`config.mk`:
```
export PLATFORM = asap7
export DESIGN_NAME = dmem_scheduler
export DESIGN_NICKNAME = d
export VERILOG_FILES = /design/src/rtl/dmem_sched_pkg.sv /design/src/rtl/dmem_mux.sv /design/src/rtl/dmem_scheduler.sv
export SDC_FILE = /design/constraint.sdc
export NUM_CORES = 1
export LEC_CHECK = 0
export ABC_CLOCK_PERIOD_IN_PS = 598
export BUFFER_PORTS_ARGS = -buffer_cell BUFx2_ASAP7_75t_R
export CELL_PAD_IN_SITES_DETAIL_PLACEMENT = 0
export CELL_PAD_IN_SITES_GLOBAL_PLACEMENT = 2
export CORE_MARGIN = 2
export CORE_UTILIZATION = 39
export CORNER = BC
export DETAILED_ROUTE_END_ITERATION = 8
export PLACE_DENSITY = 0.84
export SYNTH_ARGS = -nofsm -noshare
export SYNTH_HDL_FRONTEND = slang
export SYNTH_HIERARCHICAL = 1
export SYNTH_MINIMUM_KEEP_SIZE = 0
export SYNTH_SLANG_ARGS = --single-unit
```
`constraint.sdc`:
```
# times in ps, capacitances in fF
create_clock -name clk -period 598 [get_ports clk]
set_input_delay 29.9 -clock clk [delete_from_list [all_inputs] [get_ports clk]]
set_output_delay 29.9 -clock clk [all_outputs]
set_load 1 [all_outputs]
```
`src/rtl/dmem_sched_pkg.sv`:
```
// Shared definitions for the downsampling-system memory scheduler:
// phase encoding, processor memory op codes and a counter-width helper.
package dmem_sched_pkg;

  typedef enum logic [2:0] {
    ST_IDLE      = 3'd0,
    ST_LOAD      = 3'd1,
    ST_START     = 3'd2,
    ST_RUN       = 3'd3,
    ST_DUMP_RD   = 3'd4,
    ST_DUMP_WAIT = 3'd5,
    ST_DUMP_SEND = 3'd6,
    ST_DONE      = 3'd7
  } state_t;

  typedef enum logic [1:0] {
    MEM_IDLE = 2'b00,
    MEM_RD   = 2'b01,
    MEM_WR   = 2'b10,
    MEM_RSVD = 2'b11
  } mem_op_t;

  // Width of a counter that must hold values 0 .. limit-1 (never narrower than 1 bit).
  function automatic int cnt_width(input int limit);
    return (limit > 1) ? $clog2(limit) : 1;
  endfunction

endpackage

```
`src/rtl/dmem_mux.sv`:
```
// Combinational data-memory port mux: hands the single memory port to the
// loader, the processor or the dumper depending on the scheduler phase.
module dmem_mux
  import dmem_sched_pkg::*;
#(
  parameter int ADDR_W = 19,
  parameter int DATA_W = 8
) (
  input  state_t              state,
  input  logic                ld_valid,
  input  logic [ADDR_W-1:0]   ld_addr,
  input  logic [DATA_W-1:0]   ld_data,
  input  logic [1:0]          proc_mem,
  input  logic [ADDR_W-1:0]   proc_addr,
  input  logic [DATA_W-1:0]   proc_wdata,
  input  logic [ADDR_W-1:0]   dump_addr,
  input  logic [DATA_W-1:0]   mem_rdata,
  output logic [ADDR_W-1:0]   mem_addr,
  output logic [DATA_W-1:0]   mem_wdata,
  output logic                mem_we,
  output logic [DATA_W-1:0]   proc_rdata
);

  always_comb begin
    // NOTE: every output gets a default before the case so no path can infer a latch.
    mem_addr   = '0;
    mem_wdata  = '0;
    mem_we     = 1'b0;
    proc_rdata = '0;
    case (state)
      ST_LOAD: begin
        if (ld_valid) begin
          mem_we    = 1'b1;
          mem_addr  = ld_addr;
          mem_wdata = ld_data;
        end
      end
      ST_RUN: begin
        mem_addr   = proc_addr;
        mem_wdata  = proc_wdata;
        mem_we     = (proc_mem == MEM_WR);
        proc_rdata = mem_rdata;
      end
      ST_DUMP_RD: mem_addr = dump_addr;
      default: ;
    endcase
  end

endmodule

```
`src/rtl/dmem_scheduler.sv`:
```
// Top-level sequencer for the downsampling system: owns the data memory and
// walks LOAD -> START -> RUN -> DUMP -> DONE for each job.
module dmem_scheduler
  import dmem_sched_pkg::*;
#(
  parameter int ADDR_W      = 19,
  parameter int DATA_W      = 8,
  parameter int IMG_SIZE    = 65536,
  parameter int OUT_BASE    = 65536,
  parameter int OUT_SIZE    = 16384,
  parameter int RUN_TIMEOUT = 2**22
) (
  input  logic                clk,
  input  logic                RST_N,
  input  logic                sys_start,
  input  logic                ld_valid,
  input  logic [DATA_W-1:0]   ld_data,
  output logic                ld_ready,
  output logic                proc_start,
  input  logic                proc_status,
  input  logic [1:0]          proc_MEM,
  input  logic [ADDR_W-1:0]   proc_addr,
  input  logic [DATA_W-1:0]   proc_wdata,
  output logic [DATA_W-1:0]   proc_rdata,
  input  logic                tx_ready,
  output logic                tx_valid,
  output logic [DATA_W-1:0]   tx_data,
  output logic [ADDR_W-1:0]   mem_addr,
  output logic [DATA_W-1:0]   mem_wdata,
  output logic                mem_we,
  input  logic [DATA_W-1:0]   mem_rdata,
  output logic [2:0]          phase,
  output logic                done,
  output logic                error
);

  localparam int LD_W   = cnt_width(IMG_SIZE);
  localparam int DUMP_W = cnt_width(OUT_SIZE);
  localparam int RUN_W  = cnt_width(RUN_TIMEOUT);

  if ((longint'(OUT_BASE) + longint'(OUT_SIZE)) > (longint'(1) << ADDR_W)) begin : g_out_range_check
    $error("dmem_scheduler: OUT_BASE + OUT_SIZE exceeds the data-memory address space");
  end

  state_t            state;
  logic [LD_W-1:0]   ld_cnt;
  logic [DUMP_W-1:0] dump_cnt;
  logic [RUN_W-1:0]  run_cnt;
  logic [ADDR_W-1:0] dump_addr;

  assign dump_addr  = ADDR_W'(OUT_BASE) + ADDR_W'(dump_cnt);
  assign phase      = state;
  assign ld_ready   = (state == ST_LOAD);
  assign proc_start = (state == ST_START);
  assign tx_valid   = (state == ST_DUMP_SEND);
  assign done       = (state == ST_DONE);

  dmem_mux #(
    .ADDR_W (ADDR_W),
    .DATA_W (DATA_W)
  ) u_mux (
    .state      (state),
    .ld_valid   (ld_valid),
    .ld_addr    (ADDR_W'(ld_cnt)),
    .ld_data    (ld_data),
    .proc_mem   (proc_MEM),
    .proc_addr  (proc_addr),
    .proc_wdata (proc_wdata),
    .dump_addr  (dump_addr),
    .mem_rdata  (mem_rdata),
    .mem_addr   (mem_addr),
    .mem_wdata  (mem_wdata),
    .mem_we     (mem_we),
    .proc_rdata (proc_rdata)
  );

  // NOTE: the data memory lives outside this block and is never cleared by
  // reset; clearing ld_cnt is what discards a partially loaded image.
  always_ff @(posedge clk or negedge RST_N) begin
    if (!RST_N) begin
      state    <= ST_IDLE;
      ld_cnt   <= '0;
      dump_cnt <= '0;
      run_cnt  <= '0;
      error    <= 1'b0;
      tx_data  <= '0;
    end else begin
      // NOTE: non-blocking assignments keep every register update based on
      // the pre-edge values, independent of statement order.
      case (state)
        ST_IDLE, ST_DONE: begin
          if (sys_start) begin
            state    <= ST_LOAD;
            ld_cnt   <= '0;
            dump_cnt <= '0;
            run_cnt  <= '0;
            error    <= 1'b0;
          end
        end
        ST_LOAD: begin
          if (ld_valid) begin
            ld_cnt <= ld_cnt + 1'b1;
            if (ld_cnt == LD_W'(IMG_SIZE - 1)) state <= ST_START;
          end
        end
        ST_START: state <= ST_RUN;
        ST_RUN: begin
          run_cnt <= run_cnt + 1'b1;
          if (proc_status) begin
            state <= ST_DUMP_RD;
          end else if (run_cnt == RUN_W'(RUN_TIMEOUT - 1)) begin
            error <= 1'b1;
            state <= ST_DONE;
          end
        end
        ST_DUMP_RD:   state <= ST_DUMP_WAIT;
        ST_DUMP_WAIT: begin
          tx_data <= mem_rdata;
          state   <= ST_DUMP_SEND;
        end
        ST_DUMP_SEND: begin
          if (tx_ready) begin
            dump_cnt <= dump_cnt + 1'b1;
            state    <= (dump_cnt == DUMP_W'(OUT_SIZE - 1)) ? ST_DONE : ST_DUMP_RD;
          end
        end
        default: state <= ST_IDLE;
      endcase
    end
  end

endmodule

```
=== Word level (Yosys, flattened, before mapping) ===
Cells that the tools add are included.

* Register bits: 64

* Add/sub/neg operators: 4
* Equal/unequal tests: 18
* Mux-type cells: 27
* Reduce and logical (&&, ||, !) cells: 10

{| class="wikitable"
|+ Operator list
! kind !! number
|-
| 19-bit one-hot mux with 3 select lines || 1
|-
| 16-bit two-way mux || 3
|-
| 22-bit one-hot mux with 2 select lines || 1
|-
| 16-bit one-hot mux with 2 select lines || 1
|-
| 14-bit two-way mux || 2
|-
| 14-bit one-hot mux with 2 select lines || 1
|-
| 22-bit by 1-bit adder with 22-bit output (second input constant) || 1
|-
| 22-bit equality test (second input constant) || 1
|-
| 22-bit two-way mux || 1
|-
| 3-bit one-hot mux with 7 select lines || 1
|-
| 17-bit by 14-bit adder with 18-bit output (first input constant) || 1
|-
| 3-bit two-way mux || 6
|-
| 16-bit by 1-bit adder with 16-bit output (second input constant) || 1
|-
| 16-bit equality test (second input constant) || 1
|-
| 8-bit two-way mux || 2
|-
| 8-bit one-hot mux with 2 select lines || 1
|-
| 14-bit by 1-bit adder with 14-bit output (second input constant) || 1
|-
| 14-bit equality test (second input constant) || 1
|-
| 3-bit equality test (second input constant) || 4
|-
| 2-bit inequality test (second input constant) || 5
|-
| 3-bit by 2-bit equality test with 1-bit output (second input constant) || 2
|-
| 3-bit AND reduction || 2
|-
| 2-bit nonzero test || 3
|-
| 5-bit AND reduction || 1
|-
| 11 further kinds || 15
|}

=== Depth between registers and ports, before layout ===
Gate-level depths: netlist (run 1).

* Depth in word-level cells: 4
* Mapped depth: 7
* Gate-level depth less buffers: 6

=== By module ===
Netlist (run 1), hierarchy kept.

{| class="wikitable"
|+ Modules (own cells, without submodules)
! module !! instances !! cells an instance !! area an instance (um2) !! seq. area each (um2)
|-
| dmem_scheduler || 1 || 408 || 54.675 || 24.261
|-
| dmem_mux || 1 || 75 || 8.354 || 0.000
|}

=== Worst setup path after synthesis (run 1) ===
OpenSTA, ideal clock, no wires.

* Kind: register to register
* Start point: reg run_cnt[1]
* End point: reg run_cnt[14]
* Setup time: 5.3 ps
* Data arrival time: 239.0 ps
* Required time: 592.7 ps
* Setup slack: 353.7 ps
* Cell stages (with the launch flop): 7
* Cells stage by stage: DFFASRHQNx1 > OR5x1 > BUFx3 > OR5x2 > OR5x1 > OA211x2 > AO21x2

* Cells in the longest elaborated chain, start to end: 2

{| class="wikitable"
|+ RTL lines
! item !! RTL line !! source
|-
| start: declaration || dmem_scheduler.sv:48 || <nowiki>logic [RUN_W-1:0] run_cnt;</nowiki>
|-
| start signal: assignment || dmem_scheduler.sv:108 || <nowiki>run_cnt <= run_cnt + 1'b1;</nowiki>
|-
| 22-bit by 1-bit adder with 22-bit output || dmem_scheduler.sv:108 ||
|-
| 22-bit one-hot mux with 2 select lines || dmem_scheduler.sv:90 || <nowiki>case (state)</nowiki>
|}

Every way passes these cells.
A chain may end at the register's enable or synchronous reset.

=== Worst setup path in the final report (run 1) ===
* Start point: reg state[0] (netlist: phase[0])
* End point: out mem_addr[1]

* Cells in the longest elaborated chain, start to end: 2
* Elaborated cells between the ends (all ways): 4
* Those cells by class: 3 x eq/ne; 1 x mux

{| class="wikitable"
|+ RTL lines
! item !! RTL line !! source
|-
| start: declaration || dmem_scheduler.sv:45 || <nowiki>state_t state;</nowiki>
|-
| start signal: assignment || dmem_scheduler.sv:124 || <nowiki>state <= (dump_cnt == DUMP_W'(OUT_SIZE - 1)) ? ST_DONE : ST_DUMP_RD;</nowiki>
|-
| 3-bit equality test, or another cell as far along || dmem_mux.sv:30 || <nowiki>case (state)</nowiki>
|-
| 19-bit one-hot mux with 3 select lines * || dmem_mux.sv:30 ||
|-
| end: declaration || dmem_scheduler.sv:28 || <nowiki>output logic [ADDR_W-1:0] mem_addr,</nowiki>
|}

Mark *: on every way between the ends. The rest lies on a longest branch, timed or not.

==> reports/summary.txt, run 1 <==
Status = finished clean
Crit-path max cell delay = 87 ps
Largest area contributor in the netlist = DFFASRHQNx1
Yosys Warn Count = 33
Reg-to-reg setup timing slack = 272 ps
Asr flop ratio synth = 100%
Filler cell count = 839
Fin Clk Skew = 3.14 ps
Rows = 46
Crit path DAT = 358 ps
Commonest cells after routing, fill and taps aside = 110 x BUFx2, 71 x INVx1, 65 x TIEHIx1
Nets = 693
Leakage = 37.3 nW
Later-pin clock latency in the skew report = 47 ps
Total negative setup slack = 0 ps
RR Startpoint = phase[0]
WS Path Type = reg2out
Num CTS Buffers = 9
Finished Cell Area = 75.8 um^2
Residual DRC = 0
Clk slew on worst S/H paths = 16 ps
Post-Syn Instances = 483
Hold Path Class = in2reg
Syn-to-layout area delta = 20.3%
WHS Path Cells = 3
Slowest cell on the critical path = INVx1
Fmax = 2570 MHz
Initial Util = 40.2%
Clock tree buffer depth = 2
Final Max Slew Viols = 0
Most common cell after layout, fill and taps aside = BUFx2
Hold Path Sink = ld_cnt[0]
Die Y = 16.7 um
TritonRoute pass-1 iters = 4
M2 Track Usage GR = 15.7%
Hold_buf cts = 8
Sink Count = 64
Share of cells above drive strength 1 = 33.5%
Core Footprint = 157 um^2
Critical Path Start Type = flip-flop
Data required, critical path = 568 ps
GRT Total Usage = 7.07%
Top cell type's share of synthesized area = 38.5%
Top FF cell, synth = DFFASRHQNx1
Min Tclk post-route = 388 ps
Root buf cell = BUFx4
Hold Fails Final Rpt = 0
H-tree depth = 3
Synth area leaders = DFFASRHQNx1 38%, AO21x1 6.1%, INVx1 4.9%
Endpoints failing setup = 0
Period utilization = 64.9%
Count of cell types in the netlist = 37
Max Cap Violations = 0
Vias per cell = 7.22
Worst Path Buf+Inv = 3
Syn_area_per_cell = 0.130 um^2
Vias = 5323
Starting DRT DRC Count = 168
Seq/Total Area, Yosys = 38.5%
Die W = 16.7 um
Final ANT Viol Nets = 0
Die area = 279 um^2
CP cell instances = INVx1 -> INVx1 -> AND3x1 -> AO221x2 -> BUFx2
Mapped cell area = 63.0 um^2
PwrDens = 9340 mW/mm^2
GP Congestion = 0.602
GR peak layer = M2
CTS tree = built
Largest net degree at the start of global routing = 65
R2R depth = 5
# port buffers = 102
Top-Level Pins = 103
Worst vdd ir = 1800 uV
Number of global-route vias before repair = 4668
Critical path peak fanout = 29
Worst Hold Launch = ld_valid
CP dominant cell by count = INVx1
First-pass GRT wire length = 2550 um
GRT overflow = 0
GR M4 Demand/Resource = 3.73%
Grt M3 use = 12.8%
Worst path top cell family by delay = buffers and inverters
Dpl cell area = 73.6 um^2
Setup bufs post-CTS = 0
Normalized max-slew margin = 31.7%
Ant. Diodes = 0
Worst Setup End Kind = output pin
R2R Path End = dump_cnt[10]
Worst Tran Pin Value = 218 ps
CTS resizes = 0
RSZ-0062 raised after global routing = no
Total wire length = 1670 um
Detailed-placement wirelength estimate = 1240 um
Seq cells post-synth = 64
WL/cell = 2.26 um
synthesized netlist by cell type, types with 3 or more instances:
cell and number:
AND2x2 26, AND3x1 27, AND4x1 22, AND5x1 5, AO21x1 44, AO221x2 19
AO31x2 5, AO32x1 12, AOI21x1 3, AOI22x1 3, BUFx2 25, BUFx3 4
BUFx6f 3, DFFASRHQNx1 64, INVx1 71, NAND2x1 11, NOR2x1 22, NOR3x1 5
OA211x2 10, OA21x2 14, OAI21x1 17, OR2x2 8, OR3x1 22, OR4x1 14
OR5x1 13
where the power goes:
part,total [W],leakage [nW],internal (W),switching (W)
registers,0.000197,6.62,0.000151,0.0000465
clock network,0.000122,1.33,0.0000638,0.0000577
logic,0.000389,29.4,0.000176,0.000213
tightest hold or removal path, cell delays in order:
cell and delay, ps:
BUFx2 12, AND3x1 11, AO21x1 13
worst max path at each step:
stage	slack, ps	from	cells past startpoint	endpoint
after floorplan	354	run_cnt[1]	6	run_cnt[14]
after global placement	269	phase[0]	5	mem_addr[8]
after detailed placement	262	phase[0]	5	mem_addr[2]
after CTS	209	phase[0]	5	mem_addr[10]
after global routing	191	phase[0]	5	mem_addr[12]
final	210	phase[0]	5	mem_addr[1]
logic make-up after synthesis:
| logic type | after synthesis | synth area share [%] |
|---|---|---|
| buffers and inverters | 105 | 9.25 |
| DFF | 64 | 38.5 |
| and+or+nand+nor | 182 | 27.9 |
| AOI/OAI and AO/OA | 129 | 23.9 |
| xor gates and xnor gates | 1 | 0.254 |
| other | 2 | 0.139 |
metrics by stage:
stage	cells	setup WS (ps)	utilization, %	total power, W	hold slack, ps
2_1_floorplan	553	354	-	0.000512	13.0
3_3_place_gp	715	269	46.9	0.000585	42.7
3_5_place_dp	715	262	46.9	0.000590	43.3
4_1_cts	737	209	48.3	0.000713	5.29
5_1_grt	737	191	48.3	0.000740	4.22
6_report	737	210	48.3	0.000708	7.24
cell type report:
class                   instances  area, um^2  area share (%)
repair buffers                110        8.02            10.6
inverters                      73        3.22            4.25
tie cells                      72        3.15            4.15
well taps                      92        2.68            3.54
flip-flops and latches         64        24.3            32.0
clock buffers                  12        1.50            1.98
multi-input cells             312        32.8            43.3
clock inverters                 2       0.160           0.211
sequential cells by signal, indices dropped and copies added (netlist names):
register,flops
run_cnt,22
error,1
phase,3
dump_cnt,14
tx_data,8
ld_cnt,16
per-layer routing:
metal | wire length (um) | vias up
M1 | - | 1990
M2 | 664 | 2963
M3 | 749 | 308
M4 | 188 | 62
M5 | 67 | 0
M6 | 0 | 0
M7 | 0 | -
(Power assumes the default switching activity.)
==> inputs of run 2 (changes only) <==
--- a/config.mk
+++ b/config.mk
@@ -5,15 +5,15 @@
 export SDC_FILE = /design/constraint.sdc
 export NUM_CORES = 1
 export LEC_CHECK = 0
-export ABC_CLOCK_PERIOD_IN_PS = 598
+export ABC_CLOCK_PERIOD_IN_PS = 320
 export BUFFER_PORTS_ARGS = -buffer_cell BUFx2_ASAP7_75t_R
 export CELL_PAD_IN_SITES_DETAIL_PLACEMENT = 0
 export CELL_PAD_IN_SITES_GLOBAL_PLACEMENT = 2
 export CORE_MARGIN = 2
-export CORE_UTILIZATION = 39
+export CORE_UTILIZATION = 32
 export CORNER = BC
 export DETAILED_ROUTE_END_ITERATION = 8
-export PLACE_DENSITY = 0.84
+export PLACE_DENSITY = 0.74
 export SYNTH_ARGS = -nofsm -noshare
 export SYNTH_HDL_FRONTEND = slang
 export SYNTH_HIERARCHICAL = 1
==> constraint.sdc (replaced) <==
# times in ps, capacitances in fF
create_clock -name clk -period 320 [get_ports clk]
set_input_delay 16 -clock clk [delete_from_list [all_inputs] [get_ports clk]]
set_output_delay 16 -clock clk [all_outputs]
set_load 1 [all_outputs]
==> run 2 against run 1 <==
- first-iteration DRC count shrank 27%
- critical path depth unchanged
- sequential cell count unchanged
- die area rose by 16%
- critical endpoint is now mem_addr[5]
==> reports/summary.txt, run 2 (synthesis gave the netlist of run 1 again) <==
Root buf cell = BUFx4
Total wire length = 1780 um
Max Cap Violations = 0
Endpoints failing setup = 0
Final ANT Viol Nets = 0
Total negative setup slack = 0 ps
GRT Total Usage = 6.51%
Residual DRC = 0
Rows = 51
Data required, critical path = 304 ps
Filler cell count = 1009
Vias per cell = 7.06
Top-Level Pins = 103
Commonest cells after routing, fill and taps aside = 122 x BUFx2, 71 x INVx1, 65 x TIEHIx1
Clk slew on worst S/H paths = 17 ps
Sink Count = 64
Critical path peak fanout = 19
GRT overflow = 0
Share of cells above drive strength 1 = 35.9%
Post-placement cell count = 733
Num CTS Buffers = 9
Core Footprint = 192 um^2
Die area = 325 um^2
Status = finished clean
Detailed-placement wirelength estimate = 1320 um
Vias = 5442
Worst vdd ir = 4720 uV
# port buffers = 102
Nets = 716
Hold Path Class = in2reg
H-tree depth = 3
Hold Fails Final Rpt = 0
CTS resizes = 0
Starting DRT DRC Count = 122
Critical Path Start Type = flip-flop
Top flop regs = run_cnt x22, ld_cnt x16, dump_cnt x14
Die W = 18.0 um
Crit path DAT = 279 ps
WS Path Type = reg2out
Syn-to-layout area delta = 23.8%
Most common cell after layout, fill and taps aside = BUFx2
Worst Tran Pin Value = 234 ps
PwrDens = 17600 mW/mm^2
Die Y = 18.0 um
Worst Setup End Kind = output pin
TritonRoute pass-1 iters = 4
Fmax = 3390 MHz
Clock tree buffer depth = 2
WL/cell = 2.31 um
Period utilization = 92.1%
Non-Filler Instances = 771
First-pass GRT wire length = 2700 um
Max reg flops = 22
Initial Util = 32.9%
Largest net degree at the start of global routing = 65
Biggest register = run_cnt
Min Tclk post-route = 295 ps
Ant. Diodes = 0
Leakage = 38.7 nW
Fin Clk Skew = 3.52 ps
CTS tree = built
Later-pin clock latency in the skew report = 47 ps
RSZ-0062 raised after global routing = no
GP Congestion = 0.574
Final Max Slew Viols = 0
Normalized max-slew margin = 26.9%
Reg-to-reg setup timing slack = 59 ps
Number of global-route vias before repair = 4929
## run 2: cell count changes in the layout (fill, tap and decap cells not counted)
cell,change
INVx3,+1
BUFx2,+12
INVx4,-1
BUFx3,+12
## run 2: area by class of cell
cell class | instances | area, um^2 | area share (%)
tap | 102 | 2.97 | 3.81
timing repair buffer | 133 | 9.87 | 12.6
inverter | 73 | 3.22 | 4.13
clock buffer | 13 | 1.57 | 2.02
sequential | 64 | 24.3 | 31.1
multi-input combinational | 312 | 32.8 | 42.1
tie | 72 | 3.15 | 4.04
clock inverter | 2 | 0.146 | 0.187
## run 2: metrics by stage
stage / total power, W / setup WS (ps) / util [%] / hold WS, ps / cell area, um^2
after floorplan: 0.000957 / 75.7 / - / -0.903 / 66.1
after global placement: 0.00113 / 65.9 / 38.9 / 32.0 / 74.6
after detailed placement: 0.00113 / 63.6 / 38.9 / 32.1 / 74.6
after CTS: 0.00137 / 10.2 / 40.5 / 3.12 / 77.7
after global routing: 0.00143 / 12.4 / 40.7 / 1.60 / 78.0
final: 0.00138 / 25.1 / 40.7 / 4.52 / 78.0
## run 2: report_power, final
group	internal, W	leakage [nW]	switching, W
clock	0.000123	1.36	0.000113
sequential	0.000282	6.62	0.0000653
combinational	0.000358	30.7	0.000436
total	0.000762	38.7	0.000615
## run 2: final timing paths
kind	start	endpoint	depth (start not counted)
hold reg to reg	ld_cnt[5]	ld_cnt[5]	1
min in group asynchronous	RST_N	run_cnt[14]	1
hold / removal	mem_rdata[1]	tx_data[1]	4
setup reg to reg	run_cnt[0]	run_cnt[14]	5
setup / recovery	phase[1]	mem_addr[5]	5
max in group asynchronous	RST_N	dump_cnt[4]	1
## run 2: per-layer routing
metal,global-route usage [%],wire length (um)
M2,14.3,689
M3,12.1,800
M4,3.77,225
M5,1.84,65
M6,0,0
M7,0,0
## run 2: critical path, cell delays in order (launching register included)
cell	delay, ps
DFFASRHQNx1	77
INVx1	23
INVx1	13
AND3x1	57
AO221x2	38
BUFx2	14
## run 2: timing repair
| action | CTS | global route |
|---|---|---|
| hold endpoints to repair | 11 | 0 |
| setup buffers | 0 | 4 |
| hold buffers | 19 | 0 |
| endpoints found under the setup margin | 0 | 8 |
==> inputs of run 3 (changes only) <==
--- a/config.mk
+++ b/config.mk
@@ -5,7 +5,7 @@
 export SDC_FILE = /design/constraint.sdc
 export NUM_CORES = 1
 export LEC_CHECK = 0
-export ABC_CLOCK_PERIOD_IN_PS = 320
+export ABC_CLOCK_PERIOD_IN_PS = 260
 export BUFFER_PORTS_ARGS = -buffer_cell BUFx2_ASAP7_75t_R
 export CELL_PAD_IN_SITES_DETAIL_PLACEMENT = 0
 export CELL_PAD_IN_SITES_GLOBAL_PLACEMENT = 2
==> constraint.sdc (replaced) <==
# times in ps, capacitances in fF
create_clock -name clk -period 260 [get_ports clk]
set_input_delay 13 -clock clk [delete_from_list [all_inputs] [get_ports clk]]
set_output_delay 13 -clock clk [all_outputs]
set_load 1 [all_outputs]
==> run 3 against run 2 <==
- via count up 0.22%
- first-iteration DRC count is 20% lower
- global-route usage about the same
- worst setup slack got worse by 12 ps
- wire length rose by 0.45%
- register-to-register slack lost 34 ps
- core utilization up 0.68 points
- count of clock-buffer cells in the layout is 1 higher
- clock skew up 0.39 ps
- total power is 24% higher
- sequential cell count stayed put
- critical path type unchanged
- largest power group unchanged
==> reports/summary.txt, run 3 (synthesis gave the netlist of run 1 again) <==
Nets = 728
Reg-to-reg setup timing slack = 26 ps
R2R depth = 6
R2R Path End = dump_cnt[9]
# port buffers = 102
Non-Filler Instances = 784
Dpl cell area = 75.6 um^2
Final ANT Viol Nets = 0
Endpoints failing setup = 0
TritonRoute pass-1 iters = 4
RR Startpoint = phase[0]
Largest net degree at the start of global routing = 29
Fin Clk Skew = 3.92 ps
Clk slew on worst S/H paths = 16 ps
Period utilization = 95.0%
Setup WS post-layout = 13.0 ps
Hold Path Class = in2reg
Data required, critical path = 247 ps
Die W = 18.0 um
GP Congestion = 0.579
Crit path DAT = 234 ps
Initial Util = 32.9%
Total wire length = 1790 um
Top flop regs = run_cnt x22, ld_cnt x16, dump_cnt x14
Biggest register = run_cnt
Normalized max-slew margin = 68.7%
Critical path origin = phase[0]
Hold Fails Final Rpt = 0
Worst Hold Launch = mem_rdata[0]
M2 Track Usage GR = 15.1%
Top-Level Pins = 103
Worst Tran Pin Value = 100 ps
Sink Count = 64
Vias per cell = 6.96
Core Footprint = 192 um^2
WHS Path Cells = 4
GRT Total Usage = 6.51%
Vias = 5454
Die area = 325 um^2
GR peak layer = M2
Rows = 51
PwrDens = 21600 mW/mm^2
Worst vdd ir = 5490 uV
Share of cells above drive strength 1 = 37.4%
Worst Setup End Kind = output pin
Max Cap Violations = 0
WS Path Type = reg2out
Hold Path Sink = tx_data[0]
Min Tclk post-route = 247 ps
Critical Path Start Type = flip-flop
Post-placement cell count = 743
Later-pin clock latency in the skew report = 47 ps
Ant. Diodes = 0
Final Max Slew Viols = 0
Total negative setup slack = 0 ps
Die Y = 18.0 um
Detailed-placement wirelength estimate = 1330 um
First-pass GRT wire length = 2710 um
Fmax = 4050 MHz
CTS tree = built
Residual DRC = 0
Number of global-route vias before repair = 4917
Finished Cell Area = 79.4 um^2
RSZ-0062 raised after global routing = no
Post-place setup slack = 29.4 ps
Starting DRT DRC Count = 97
GR M4 Demand/Resource = 3.92%
Critical path peak fanout = 10
Syn-to-layout area delta = 25.9%
Status = finished clean
Num CTS Buffers = 9
Root buf cell = BUFx4
Most common cell after layout, fill and taps aside = BUFx2
Leakage = 40.2 nW
GRT overflow = 0
Hold slack final = 3.03 ps
Commonest cells after routing, fill and taps aside = 127 x BUFx2, 71 x INVx1, 65 x TIEHIx1
H-tree depth = 3
Max reg flops = 22
WL/cell = 2.28 um
Grt M3 use = 11.5%
Clock tree buffer depth = 2
[run 3: cell count changes in the layout (fill, tap and decap cells not counted)]
cell / before / now
AND3x1: 27 / 25
BUFx3: 12 / 17
AND4x2: 1 / 2
AND3x2: 0 / 1
BUFx8: 2 / 1
AND3x4: 0 / 1
BUFx2: 122 / 127
BUFx6f: 0 / 3
[run 3: worst max path at each step]
stage,end
after CTS,proc_rdata[6]
after global routing,proc_rdata[7]
after global placement,run_cnt[14]
after floorplan,run_cnt[14]
after detailed placement,run_cnt[14]
final,proc_rdata[7]
[run 3: repair_timing]
action | CTS | global route
resized for setup | 3 | 1
hold endpoints to repair | 38 | 0
pin swaps | 1 | 0
setup buffers | 2 | 0
hold buffers | 22 | 0
gates cloned | 1 | 0
endpoints found under the setup margin | 26 | 9
[run 3: cell type report]
cell class | instances | area (um^2)
Fill cell | 1043 | 112
Multi-Input combinational cell | 313 | 33.1
Sequential cell | 64 | 24.3
Timing Repair Buffer | 144 | 11.0
Inverter | 73 | 3.22
Tie cell | 72 | 3.15
Tap cell | 102 | 2.97
Clock buffer | 14 | 1.55
Clock inverter | 2 | 0.146
[run 3: report_power, final]
part	internal, W	switching [W]	total [W]
Sequential	0.000346	0.0000619	0.000408
Clock	0.000144	0.000137	0.000280
Combinational	0.000461	0.000562	0.00102
Total	0.000951	0.000760	0.00171
[run 3: worst max-delay path: stages, from the launching register on]
cell and delay [ps]:
DFFASRHQNx1 61, INVx1 30, BUFx3 26, AND3x2 34, AND2x2 19, BUFx2 13
[run 3: metrics by stage]
step | power, W | util (%)
4_1_cts | 0.00172 | 41.4
6_report | 0.00171 | 41.4
5_1_grt | 0.00179 | 41.4
3_5_place_dp | 0.00141 | 39.4
2_1_floorplan | 0.00118 | -
3_3_place_gp | 0.00141 | 39.4
[run 3: layer usage]
layer	routed length (um)	vias up
M7	0	-
M6	0	0
M5	56	0
M4	235	49
M3	757	340
M2	739	3000
M1	-	2065
